==> config.mk <==
export PLATFORM = ihp-sg13g2
export DESIGN_NAME = piso_byte_serializer
export DESIGN_NICKNAME = d
export VERILOG_FILES = /design/src/rtl/piso_byte_serializer.sv
export SDC_FILE = /design/constraint.sdc
export NUM_CORES = 1
export LEC_CHECK = 0
export ABC_AREA = 1
export ABC_CLOCK_PERIOD_IN_PS = 2500
export BUFFER_PORTS_ARGS = -buffer_cell sg13g2_buf_2
export CAP_MARGIN = 30
export CELL_PAD_IN_SITES_DETAIL_PLACEMENT = 1
export CELL_PAD_IN_SITES_GLOBAL_PLACEMENT = 1
export CORE_ASPECT_RATIO = 1.1
export CORE_MARGIN = 25
export CORE_UTILIZATION = 48
export CTS_CLUSTER_DIAMETER = 100
export DETAILED_ROUTE_END_ITERATION = 16
export PLACE_DENSITY = 0.83
export SLEW_MARGIN = 10
export SYNTH_ARGS = -nofsm -noshare
export SYNTH_HDL_FRONTEND = slang
export SYNTH_SLANG_ARGS = --single-unit
==> constraint.sdc <==
create_clock -name clk -period 2.5 [get_ports clk]
set_input_delay 0.625 -clock clk [delete_from_list [all_inputs] [get_ports clk]]
set_output_delay 0.625 -clock clk [all_outputs]
set_load 0.03 [all_outputs]
==> src/rtl/piso_byte_serializer.sv <==
`default_nettype none
// ============================================================================
//  Module      : piso_byte_serializer
//  Description : Parallel-in / serial-out transmitter. Accepts a word over a
//                valid/ready handshake, drives it one bit per clock on `so`
//                together with a held shift-direction bit `dir`, and can
//                insert a fixed idle gap after each word.
//  Revision    : 1.0 - initial release
// ============================================================================
module piso_byte_serializer #(
   parameter int   WIDTH    = 8,     // word width, 2..16
   parameter int   GAP      = 0,     // idle cycles after each word, 0..15
   parameter logic IDLE_BIT = 1'b0   // level on `so` when no data bit is sent
) (
   input  logic             clk,
   input  logic             rst,
   input  logic [WIDTH-1:0] din,
   input  logic             din_valid,
   output logic             din_ready,
   input  logic             msb_first,
   output logic             so,
   output logic             dir,
   output logic             busy,
   output logic             done
);

   // Bit counter holds "bits remaining after the one currently on so".
   localparam int CNT_W = $clog2(WIDTH);
   localparam logic [CNT_W-1:0] CNT_LOAD = CNT_W'(WIDTH - 1);
   localparam logic [CNT_W-1:0] CNT_ONE  = CNT_W'(1);

   // Gap counter covers up to 15 idle cycles.
   localparam int GAP_W = 4;
   localparam logic [GAP_W-1:0] GAP_LOAD = (GAP > 0) ? GAP_W'(GAP - 1) : '0;
   localparam logic [GAP_W-1:0] GAP_ONE  = GAP_W'(1);

   // Without a gap the last data cycle may also take the next word.
   localparam bit NO_GAP = (GAP == 0);

   typedef enum logic [1:0] {
      S_IDLE  = 2'd0,
      S_SHIFT = 2'd1,
      S_GAP   = 2'd2
   } state_t;

   state_t             state, state_d;
   logic [WIDTH-1:0]   sreg, sreg_d, sreg_shifted;
   logic [CNT_W-1:0]   bitcnt, bitcnt_d;
   logic [GAP_W-1:0]   gapcnt, gapcnt_d;
   logic               dir_d;
   logic               so_d;
   logic               busy_d;
   logic               done_d;
   logic               last_bit;
   logic               accept;

   // Handshake decode: ready in IDLE, and in the last data cycle when no gap follows.
   always_comb begin
      last_bit  = (state == S_SHIFT) && (bitcnt == '0);
      din_ready = (state == S_IDLE) || (NO_GAP && last_bit);
      accept    = din_valid && din_ready;
   end

   // Shift toward whichever end currently feeds `so`.
   always_comb begin
      sreg_shifted = dir ? (sreg << 1) : (sreg >> 1);
   end

   // Next-state and next-output decode for the serializer.
   always_comb begin
      state_d  = state;
      sreg_d   = sreg;
      bitcnt_d = bitcnt;
      gapcnt_d = gapcnt;
      dir_d    = dir;
      so_d     = IDLE_BIT;

      case (state)
         S_IDLE: begin
            state_d = S_IDLE;
         end

         S_SHIFT: begin
            if (bitcnt != '0) begin
               // More bits to go: present the next one.
               sreg_d   = sreg_shifted;
               bitcnt_d = bitcnt - CNT_ONE;
               so_d     = dir ? sreg_shifted[WIDTH-1] : sreg_shifted[0];
               state_d  = S_SHIFT;
            end else if (GAP > 0) begin
               state_d  = S_GAP;
               gapcnt_d = GAP_LOAD;
            end else begin
               state_d  = S_IDLE;
            end
         end

         S_GAP: begin
            if (gapcnt == '0) begin
               state_d = S_IDLE;
            end else begin
               gapcnt_d = gapcnt - GAP_ONE;
            end
         end

         default: begin
            state_d = S_IDLE;
         end
      endcase

      // A new word overrides whatever the current state planned; this only
      // happens from IDLE or from the final data cycle.
      if (accept) begin
         state_d  = S_SHIFT;
         sreg_d   = din;
         bitcnt_d = CNT_LOAD;
         dir_d    = msb_first;
         so_d     = msb_first ? din[WIDTH-1] : din[0];
      end

      busy_d = (state_d != S_IDLE);
      done_d = (state_d == S_SHIFT) && (bitcnt_d == '0);
   end

   // State register with synchronous reset.
   always_ff @(posedge clk) begin
      if (rst) begin
         state <= S_IDLE;
      end else begin
         state <= state_d;
      end
   end

   // Datapath and registered outputs; reset abandons any word in flight.
   always_ff @(posedge clk) begin
      if (rst) begin
         sreg   <= '0;
         bitcnt <= '0;
         gapcnt <= '0;
         dir    <= 1'b0;
         so     <= IDLE_BIT;
         busy   <= 1'b0;
         done   <= 1'b0;
      end else begin
         sreg   <= sreg_d;
         bitcnt <= bitcnt_d;
         gapcnt <= gapcnt_d;
         dir    <= dir_d;
         so     <= so_d;
         busy   <= busy_d;
         done   <= done_d;
      end
   end

endmodule
`default_nettype wire

==> key figures, run 1 <==
Outcome
  • Status: finished, final reports clean

Detailed routing
  • DRC: 0
  • Drt pass-1 iters: 4
  • Via/cell ratio: 5.33
  • Metal3 wire length: 1640 um
  • Wire length on Metal2: 2400 um
  • Routed Antenna Nets: 0
  • DRT Wirelength: 4170 um
  • Vias: 1061
  • Wire length on Metal4: 127 um
  • Wire per inst: 20.9 um
  • Initial DRC count: 41

Global routing
  • Antenna violations before repair: 0
  • Vias in the first global route: 1074
  • Pin count of the biggest net entering global routing: 9
  • GR Util All Layers: 4.54%
  • Overflow after GRT: 0
  • Global-route wire length before repair: 6720 um

Setup path
  • Worst reg-to-reg path cell count: 10
  • Critical-path cell list: nor2_2 > a21oi_1 > nor2_1 > buf_2
  • Crit path arrival time: 760 ps
  • CP max stage cell: dfrbpq_1
  • Critical path peak fanout: 4
  • Critical Path RT: 1880 ps
  • CP endpoint kind: output pin
  • Crit-path max cell delay: 230 ps
  • Crit path kind: reg -> out
  • Crit start category: register

Synth
  • Syn_area_per_cell: 14.2 um^2
  • Distinct cell type count after synthesis: 23
  • Most frequent cells after synthesis: nand2_1 (35), dfrbpq_1 (21), nor2_1 (18)
  • Most used DFF post-synth: dfrbpq_1
  • Cells after synthesis: 153
  • Most frequent cell after synthesis: nand2_1
  • Synth area leader: dfrbpq_1
  • Synthesized area: 0.00217 mm^2
  • Seq/Total Area, Yosys: 47.4%
  • Synth top area share: 47.4%
  • Yosys reg bits: 21
  • Total number of yosys warnings: 1
  • Synth top area cells: dfrbpq_1 (47%), nand2_1 (12%), nor2_1 (6.0%), a21oi_1 (5.9%), nand4_1 (4.0%)

Pwr
  • Seq pwr share: 70.5%
  • Static Leak: 98.2 nW
  • Internal: 547 uW
  • Clock power share: 17.4%
  • VDD IR-drop max: 1.68 mV
  • Sw power: 134 uW
  • Combinational cell fraction of total power: 12.1%
  • PwrDens: 272 mW/mm^2
  • Sw frac: 19.6%
  • Overall Power: 681 uW

Clock tree
  • CTS buffer count: 5
  • Post-CTS Resized: 0
  • CTS tree: done
  • CTS sink count: 21
  • Skew-Pair Late Insertion Delay: 200 ps
  • Root Buffer: buf_2
  • Htree depth: 2
  • CTS max path bufs: 2
  • Clk slew on worst S/H paths: 70 ps
  • Postcts setup bufs: 0
  • Hold-fix buffer count after cts: 0

Floorplan
  • Die area: 0.0137 mm^2
  • Die Wd: 114 um
  • Die Y: 120 um
  • Row count: 18
  • Core outline area: 0.00431 mm^2
  • Starting Density: 50.3%
  • Tap cells: 0
  • # IOs: 17

Finish
  • # fillers: 338
  • Final core utilization: 58.0%
  • Multi-input logic area: 971 um^2
  • # nets final: 210
  • Synthesis-to-finish area growth: 15.4%
  • Share of layout cells above drive strength 1: 17.1%
  • Antenna Cells: 0
  • Reg area: 0.00103 mm^2

Placed design
  • Routability Congestion: 0.518
  • Number of I/O port buffers: 16
  • Pre-CTS setup slack: 1060 ps
  • Post-DP HPWL: 3300 um

Timing
  • Fin Clk Skew: 4.54 ps
  • Hold slack: 297 ps
  • Final WS setup: 1120 ps
  • # setup viols final: 0
  • Period utilization: 55.3%
  • Setup TNS: 0 ps
  • Min cycle time layout: 1380 ps
  • Fmax: 0.724 GHz
  • Worst-Margin Slew: 220 ps
  • Fin. Hold Viols: 0
  • Max Slew Vio Count: 0
  • Max-fanout violation count: 0
  • Unrepaired setup endpoints after global routing: false
  • Max_slew headroom: 91.2%

Run
  • Max-Cap Viols: 0

Hold path
  • Hold path cells: 1
  • Hold crit path type: reg -> reg
flip-flops by register name, indices dropped and copies added, names as in the netlist:
register  flops
gapcnt        4
sreg          8
state         2
bitcnt        3
done          1
so            1
dir           1
busy          1
worst paths after layout:
check / startpoint / end / slack (ps)
worst max-delay path: bitcnt[1] / din_ready / 1120
worst min-delay path: gapcnt[1] / gapcnt[1] / 300
worst max register to register: bitcnt[1] / sreg[2] / 1120
worst min register to register: gapcnt[1] / gapcnt[1] / 300
power groups by stage:
stage	Sequential [mW]	Combinational, mW	Clock (mW)
final	0.480	0.0826	0.119
after global routing	0.480	0.0924	0.140
after CTS	0.480	0.0819	0.126
after detailed placement	0.489	0.0814	0
after global placement	0.488	0.0786	0
after floorplan	0.490	0.0577	0
cells in the final DEF (no fill, tap or decap), types with 8 or more instances in the layout:
cell / count
tiehi: 21
nand2_1: 35
nor2_1: 18
inv_1: 14
buf_2: 21
a21oi_1: 14
dfrbpq_1: 21
nand3_1: 8
nor2b_1: 9
buf_1: 8
nand4_1: 8
cells by family (layout without fill, tap and decap cells):
family | Yosys count | in the layout | synth area share [%]
other | 1 | 21 | 0.335
flip-flops | 21 | 21 | 47.4
AND/OR/NAND/NOR | 90 | 90 | 35.5
AO/OA/AOI/OAI | 21 | 21 | 9.29
buffers and inverters | 20 | 46 | 7.45
metrics by stage:
step                      std cells  cell area (um^2)
after global placement          191              2440
final                           199              2500
after global routing            199              2500
after floorplan                 173              2310
after detailed placement        191              2440
after CTS                       199              2500
area by class of cell:
class,count,share of cell area [%]
clock buffer,5,1.81
clock inverter,3,0.653
inverter,14,3.41
multi-input combinational,111,38.8
sequential,21,41.1
tie,21,6.09
timing repair buffer,24,8.12
critical path: cells and delay by family (launching register included):
kind / cells / cell delay (ps)
flip-flops: 1 / 230
AND/OR/NAND/NOR: 2 / 140
AO/OA/AOI/OAI: 1 / 70
buffers and inverters: 1 / 120
metal layers:
metal   GRT usage [%]  up-vias  part of all wire [%]
Metal3           6.58       21                    39
Metal5              0        -                     0
Metal2           12.2      462                    58
Metal1              -      578                     -
Metal4              0        0                   3.0
(Power assumes the default switching activity.)
==> run 2: changes to the inputs <==
Settings changed: ABC_CLOCK_PERIOD_IN_PS 2500 to 1200, CORE_UTILIZATION 48 to 40, PLACE_DENSITY 0.83 to 0.73.
Clock period 2.5 ns to 1.2 ns, I/O delays scaled along.
==> run 2 against run 1 <==
Sequential share of layout area fell by 0.67 points. Register-to-register slack lost 960 ps. Total power grew 120%. Clock skew is 0.76 ps lower. First-iteration DRC count is 9.8% higher. Final cell count is 1.0% higher. Critical endpoint unchanged. Highest routed layer unchanged.
==> key figures, run 2 (synthesized netlist as in run 1, its figures left out) <==
Clock tree
  • Post-CTS Resized: 0 (unchanged)
  • Skew-Pair Late Insertion Delay: 190 ps (about the same)
  • CTS tree: done
  • Hold-fix buffer count after cts: 0 (unchanged)
  • Root Buffer: buf_4
  • CTS buffer count: 5 (unchanged)
  • CTS max path bufs: 2 (unchanged)
  • Postcts setup bufs: 0 (unchanged)
  • Htree depth: 2 (unchanged)
  • Clk slew on worst S/H paths: 40 ps (-30 ps)
  • CTS sink count: 21 (unchanged)

Pwr
  • Overall Power: 1.51 mW (+120%)
  • Static Leak: 153 nW (+56%)
  • PwrDens: 593 mW/mm^2 (+120%)
  • VDD IR-drop max: 4.84 mV (+190%)

Finish
  • Share of layout cells above drive strength 1: 16.9% (-0.17 points)
  • Commonest non-fill, non-tap cell in the layout: nand2_1
  • Biggest registers after layout: sreg: 8 flops, gapcnt: 4 flops, bitcnt: 3 flops
  • Synthesis-to-finish area growth: 17.3%
  • Antenna Cells: 0 (unchanged)
  • Final core utilization: 48.3% (-9.7 points)
  • Max FFs per register: 8 (unchanged)
  • Layout Cells excl Fill: 201 (+1.0%)
  • Most frequent cells in the layout: nand2_1 (35), dfrbpq_1 (21), tiehi (21)
  • Finished Cell Area: 0.00254 mm^2 (+1.7%)
  • # nets final: 212 (+0.95%)
  • Largest Register: sreg
  • # fillers: 413 (+22%)

Timing
  • Fin Clk Skew: 3.78 ps (-0.761 ps)
  • Max_slew headroom: 93.3% (+2.1 points)
  • Period utilization: 86.6%
  • Unrepaired setup endpoints after global routing: false
  • Max-fanout violation count: 0 (unchanged)
  • Min cycle time layout: 1040 ps
  • Final WS setup: 161 ps (-958 ps)
  • Worst-Margin Slew: 168 ps (-52.9 ps)
  • Fin. Hold Viols: 0 (unchanged)
  • Hold slack: 288 ps (-9.49 ps)
  • Fmax: 0.962 GHz
  • Setup TNS: 0 ps (unchanged)
  • # setup viols final: 0 (unchanged)
  • Max Slew Vio Count: 0 (unchanged)

Setup path
  • Minimum setup slack among reg-to-reg paths: 160 ps (-960 ps)
  • Crit path launch: bitcnt[0]
  • Reg-to-reg critical path endpoint: sreg[1]
  • CP endpoint kind: output pin
  • Crit path arrival time: 740 ps (-20 ps)
  • Critical path peak fanout: 3 (-1)
  • Worst reg-to-reg path cell count: 8 (-2)
  • RR Startpoint: bitcnt[0]
  • Critical Path RT: 900 ps (-980 ps)
  • Crit path kind: reg -> out
  • Crit start category: register

Floorplan
  • Die Y: 127 um (+5.6%)
  • Starting Density: 41.2% (-9.1 points)
  • Die area: 0.0153 mm^2 (+11%)
  • Row count: 20 (+2)
  • Tap cells: 0 (unchanged)
  • Die Wd: 120 um (+5.4%)
  • Core outline area: 0.00526 mm^2 (+22%)
  • # IOs: 17 (unchanged)

Detailed routing
  • DRC: 0 (unchanged)
  • Initial DRC count: 45 (+9.8%)
  • Metal3 wire length: 1740 um (+6.1%)
  • Via/cell ratio: 5.16 (-3.1%)
  • Wire length on Metal4: 17 um (-87%)
  • Drt pass-1 iters: 3 (-1)
  • DRT Wirelength: 4330 um (+4.0%)
  • Routed Antenna Nets: 0 (unchanged)
  • Wire length on Metal2: 2580 um (+7.4%)
  • Vias: 1038 (-2.2%)
  • Wire per inst: 21.5 um (+2.9%)

Global routing
  • Global-route wire length before repair: 7080 um (+5.4%)
  • Antenna violations before repair: 0 (unchanged)
  • Pin count of the biggest net entering global routing: 9 (unchanged)
  • GR Util All Layers: 4.26% (-0.28 points)
  • Vias in the first global route: 1113 (+3.6%)
  • Overflow after GRT: 0 (unchanged)

Run
  • Max-Cap Viols: 0 (unchanged)

Placed design
  • Number of I/O port buffers: 16 (unchanged)
  • Pre-CTS setup slack: 169 ps (-891 ps)
  • Cell Area, Placed: 0.00245 mm^2 (+0.59%)
  • Post-DP HPWL: 3450 um (+4.4%)
  • Post-Place Cells: 193 (+1.0%)
  • Routability Congestion: 0.481 (-7.1%)

Outcome
  • Status: finished, final reports clean

Hold path
  • Hold Crit Start: rst
  • Hold crit path type: in -> reg
  • Min-Delay Endpoint: gapcnt[0]
  • Hold path cells: 2 (+1)
## run 2: cell types whose count changed in the layout (fill, tap and decap cells not counted), sizes merged
| cell | previous run | this run |
|---|---|---|
| buf | 29 | 31 |
## run 2: cell type report
type                    instances  area [um^2]  share of cell area [%]
tie cells                      21          152                    5.99
clock buffers                   5         72.6                    2.85
clock inverters                 3         16.3                   0.642
multi-input cells             111          971                    38.2
repair buffers                 26          218                    8.56
flip-flops and latches         21         1030                    40.4
inverters                      14         85.3                    3.35
## run 2: worst max-delay path by stage
stage,depth (start not counted),to
2_1_floorplan,7,sreg[1]
3_3_place_gp,9,sreg[6]
6_report,4,din_ready
5_1_grt,8,sreg[1]
3_5_place_dp,7,sreg[1]
4_1_cts,4,din_ready
## run 2: critical path, cell delays in order (launching register included)
cell and delay [ps]:
dfrbpq_1 210, nor2_2 90, a21oi_1 70, nor2_1 60, buf_2 120
## run 2: power by group
group | switching, mW | internal [mW]
sequential | 0.0191 | 0.989
clock | 0.169 | 0.161
combinational | 0.102 | 0.0682
## run 2: layer usage
layer,vias up,share of wire [%],track usage (%)
Metal3,5,40,6.36
Metal5,-,0,0
Metal2,448,60,11.2
Metal1,585,-,-
Metal4,0,0.39,0
==> run 3: changes to the inputs <==
Settings changed: ABC_CLOCK_PERIOD_IN_PS 1200 to 1050, CORE_UTILIZATION 40 to 44, PLACE_DENSITY 0.73 to 0.84.
Clock period 1.2 ns to 1.05 ns, I/O delays scaled along.
==> run 3 against run 2 <==
Sequential power grew 14%. Clock power grew 14%. Worst setup slack lost 95 ps. Utilization grew 6.4 points. Via count grew 0.77%. Register-to-register slack lost 80 ps. Total power grew 15%. First-iteration DRC count shrank 8.9%. Non-clock buffer count grew 3.
==> key figures, run 3 (synthesized netlist as in run 1, its figures left out) <==
Floorplan
  • Starting Density: 45.6% (+4.4 points)
  • Row count: 19 (-5.0%)
  • Die Y: 124 um (-2.8%)
  • Die area: 0.0145 mm^2 (-5.5%)
  • # IOs: 17 (unchanged)
  • Die Wd: 117 um (-2.7%)
  • Tap cells: 0 (unchanged)
  • Core outline area: 0.00476 mm^2 (-9.6%)

Timing
  • Fmax: 1.02 GHz
  • Worst-Margin Slew: 178 ps (+10.8 ps)
  • Max_slew headroom: 92.9% (-0.43 points)
  • Final WS setup: 66.3 ps (-94.5 ps)
  • Fin. Hold Viols: 0 (unchanged)
  • # setup viols final: 0 (unchanged)
  • Max Slew Vio Count: 0 (unchanged)
  • Period utilization: 93.7%
  • Min cycle time layout: 984 ps
  • Hold slack: 212 ps (-76.2 ps)
  • Fin Clk Skew: 5.87 ps (+2.09 ps)
  • Max-fanout violation count: 0 (unchanged)
  • Unrepaired setup endpoints after global routing: true

Finish
  • Max FFs per register: 8 (unchanged)
  • # fillers: 358 (-13%)
  • Multi-input logic area: 978 um^2 (+0.75%)
  • Most frequent cells in the layout: nand2_1 (34), tiehi (21), dfrbpq_1 (19)
  • Commonest non-fill, non-tap cell in the layout: nand2_1
  • Share of layout cells above drive strength 1: 20.6% (+3.7 points)
  • Biggest registers after layout: sreg: 8 flops, gapcnt: 4 flops, bitcnt: 3 flops
  • Antenna Cells: 0 (unchanged)
  • # nets final: 215 (+1.4%)
  • Synthesis-to-finish area growth: 20.1%
  • Reg area: 0.00103 mm^2 (+0.35%)
  • Largest Register: sreg
  • Final core utilization: 54.7% (+6.4 points)

Clock tree
  • CTS max path bufs: 2 (unchanged)
  • CTS tree: done
  • Htree depth: 2 (unchanged)
  • CTS buffer count: 5 (unchanged)
  • Root Buffer: buf_4
  • Clk slew on worst S/H paths: 50 ps (about the same)
  • CTS sink count: 21 (unchanged)
  • Skew-Pair Late Insertion Delay: 200 ps (about the same)
  • Hold-fix buffer count after cts: 0 (unchanged)

Detailed routing
  • Wire per inst: 20.5 um (-5.0%)
  • Wire length on Metal4: 82 um (+380%)
  • Vias: 1046 (+0.77%)
  • Initial DRC count: 41 (-8.9%)
  • Via/cell ratio: 5.13 (-0.71%)
  • Wire length on Metal2: 2430 um (-5.6%)
  • Metal3 wire length: 1660 um (-4.3%)
  • DRC: 0 (unchanged)
  • DRT Wirelength: 4180 um (-3.5%)
  • Drt pass-1 iters: 4 (+1)
  • Routed Antenna Nets: 0 (unchanged)

Global routing
  • Overflow after GRT: 0 (unchanged)
  • Pin count of the biggest net entering global routing: 9 (unchanged)
  • GR Util All Layers: 4.20% (-0.059 points)
  • Antenna violations before repair: 0 (unchanged)
  • Global-route wire length before repair: 6740 um (-4.8%)
  • Vias in the first global route: 1096 (-1.5%)

Setup path
  • CP endpoint kind: output pin
  • Critical Path RT: 790 ps (-110 ps)
  • Crit path arrival time: 720 ps (-20 ps)
  • Crit start category: register
  • Critical path peak fanout: 3 (unchanged)
  • Crit path kind: reg -> out

Placed design
  • Pre-CTS setup slack: 49.4 ps (-120 ps)
  • Routability Congestion: 0.519 (+7.9%)
  • Number of I/O port buffers: 16 (unchanged)
  • Post-DP HPWL: 3340 um (-3.3%)

Pwr
  • PwrDens: 667 mW/mm^2 (+12%)
  • Static Leak: 120 nW (-22%)
  • Overall Power: 1.74 mW (+15%)
  • VDD IR-drop max: 5.01 mV (+3.5%)

Outcome
  • Status: finished, final reports clean

Run
  • Max-Cap Viols: 0 (unchanged)

Hold path
  • Hold crit path type: in -> reg
run 3: cell types whose count changed in the layout (fill, tap and decap cells not counted), sizes merged:
cell  before  now
buf       31   34
run 3: final cells by class:
class	instances	share of cell area (%)
Sequential cell	21	39.7
Multi-Input combinational cell	111	37.6
Timing Repair Buffer	29	10.2
Tie cell	21	5.85
Inverter	14	3.34
Clock buffer	5	2.79
Clock inverter	3	0.627
run 3: repair_timing:
| item | CTS | global route |
|---|---|---|
| setup endpoints to repair | 0 | 13 |
| setup buffers | 0 | 3 |
| gates resized for setup | 0 | 8 |
run 3: final timing paths:
check / endpoint / start / slack, ps / cells past startpoint
hold reg to reg: gapcnt[1] / gapcnt[1] / 290 / 1
setup / recovery: din_ready / bitcnt[0] / 70 / 4
setup reg to reg: sreg[6] / bitcnt[0] / 80 / 9
hold / removal: gapcnt[0] / rst / 210 / 2
run 3: power by group:
group | switching, mW | total (mW) | internal, mW
logic | 0.119 | 0.206 | 0.0874
registers | 0.0211 | 1.15 | 1.13
clock network | 0.193 | 0.377 | 0.184
run 3: metrics by stage:
step                      instances  area [um^2]  TNS [ps]
final                           204         2600         0
after global routing            204         2600     -20.8
after CTS                       201         2560         0
after detailed placement        193         2470         0
after global placement          193         2470         0
after floorplan                 173         2310         0
run 3: per-layer routing:
layer / up-vias / track usage (%) / share of wire (%)
Metal5: - / 0 / 0
Metal4: 0 / 0 / 2.0
Metal3: 13 / 6.03 / 40
Metal2: 444 / 11.4 / 58
Metal1: 589 / - / -
run 3: worst max-delay path, stage by stage (launching register included):
cell and delay, ps:
dfrbpq_2 200, nor2_2 80, a21oi_1 70, nor2_1 60, buf_2 120
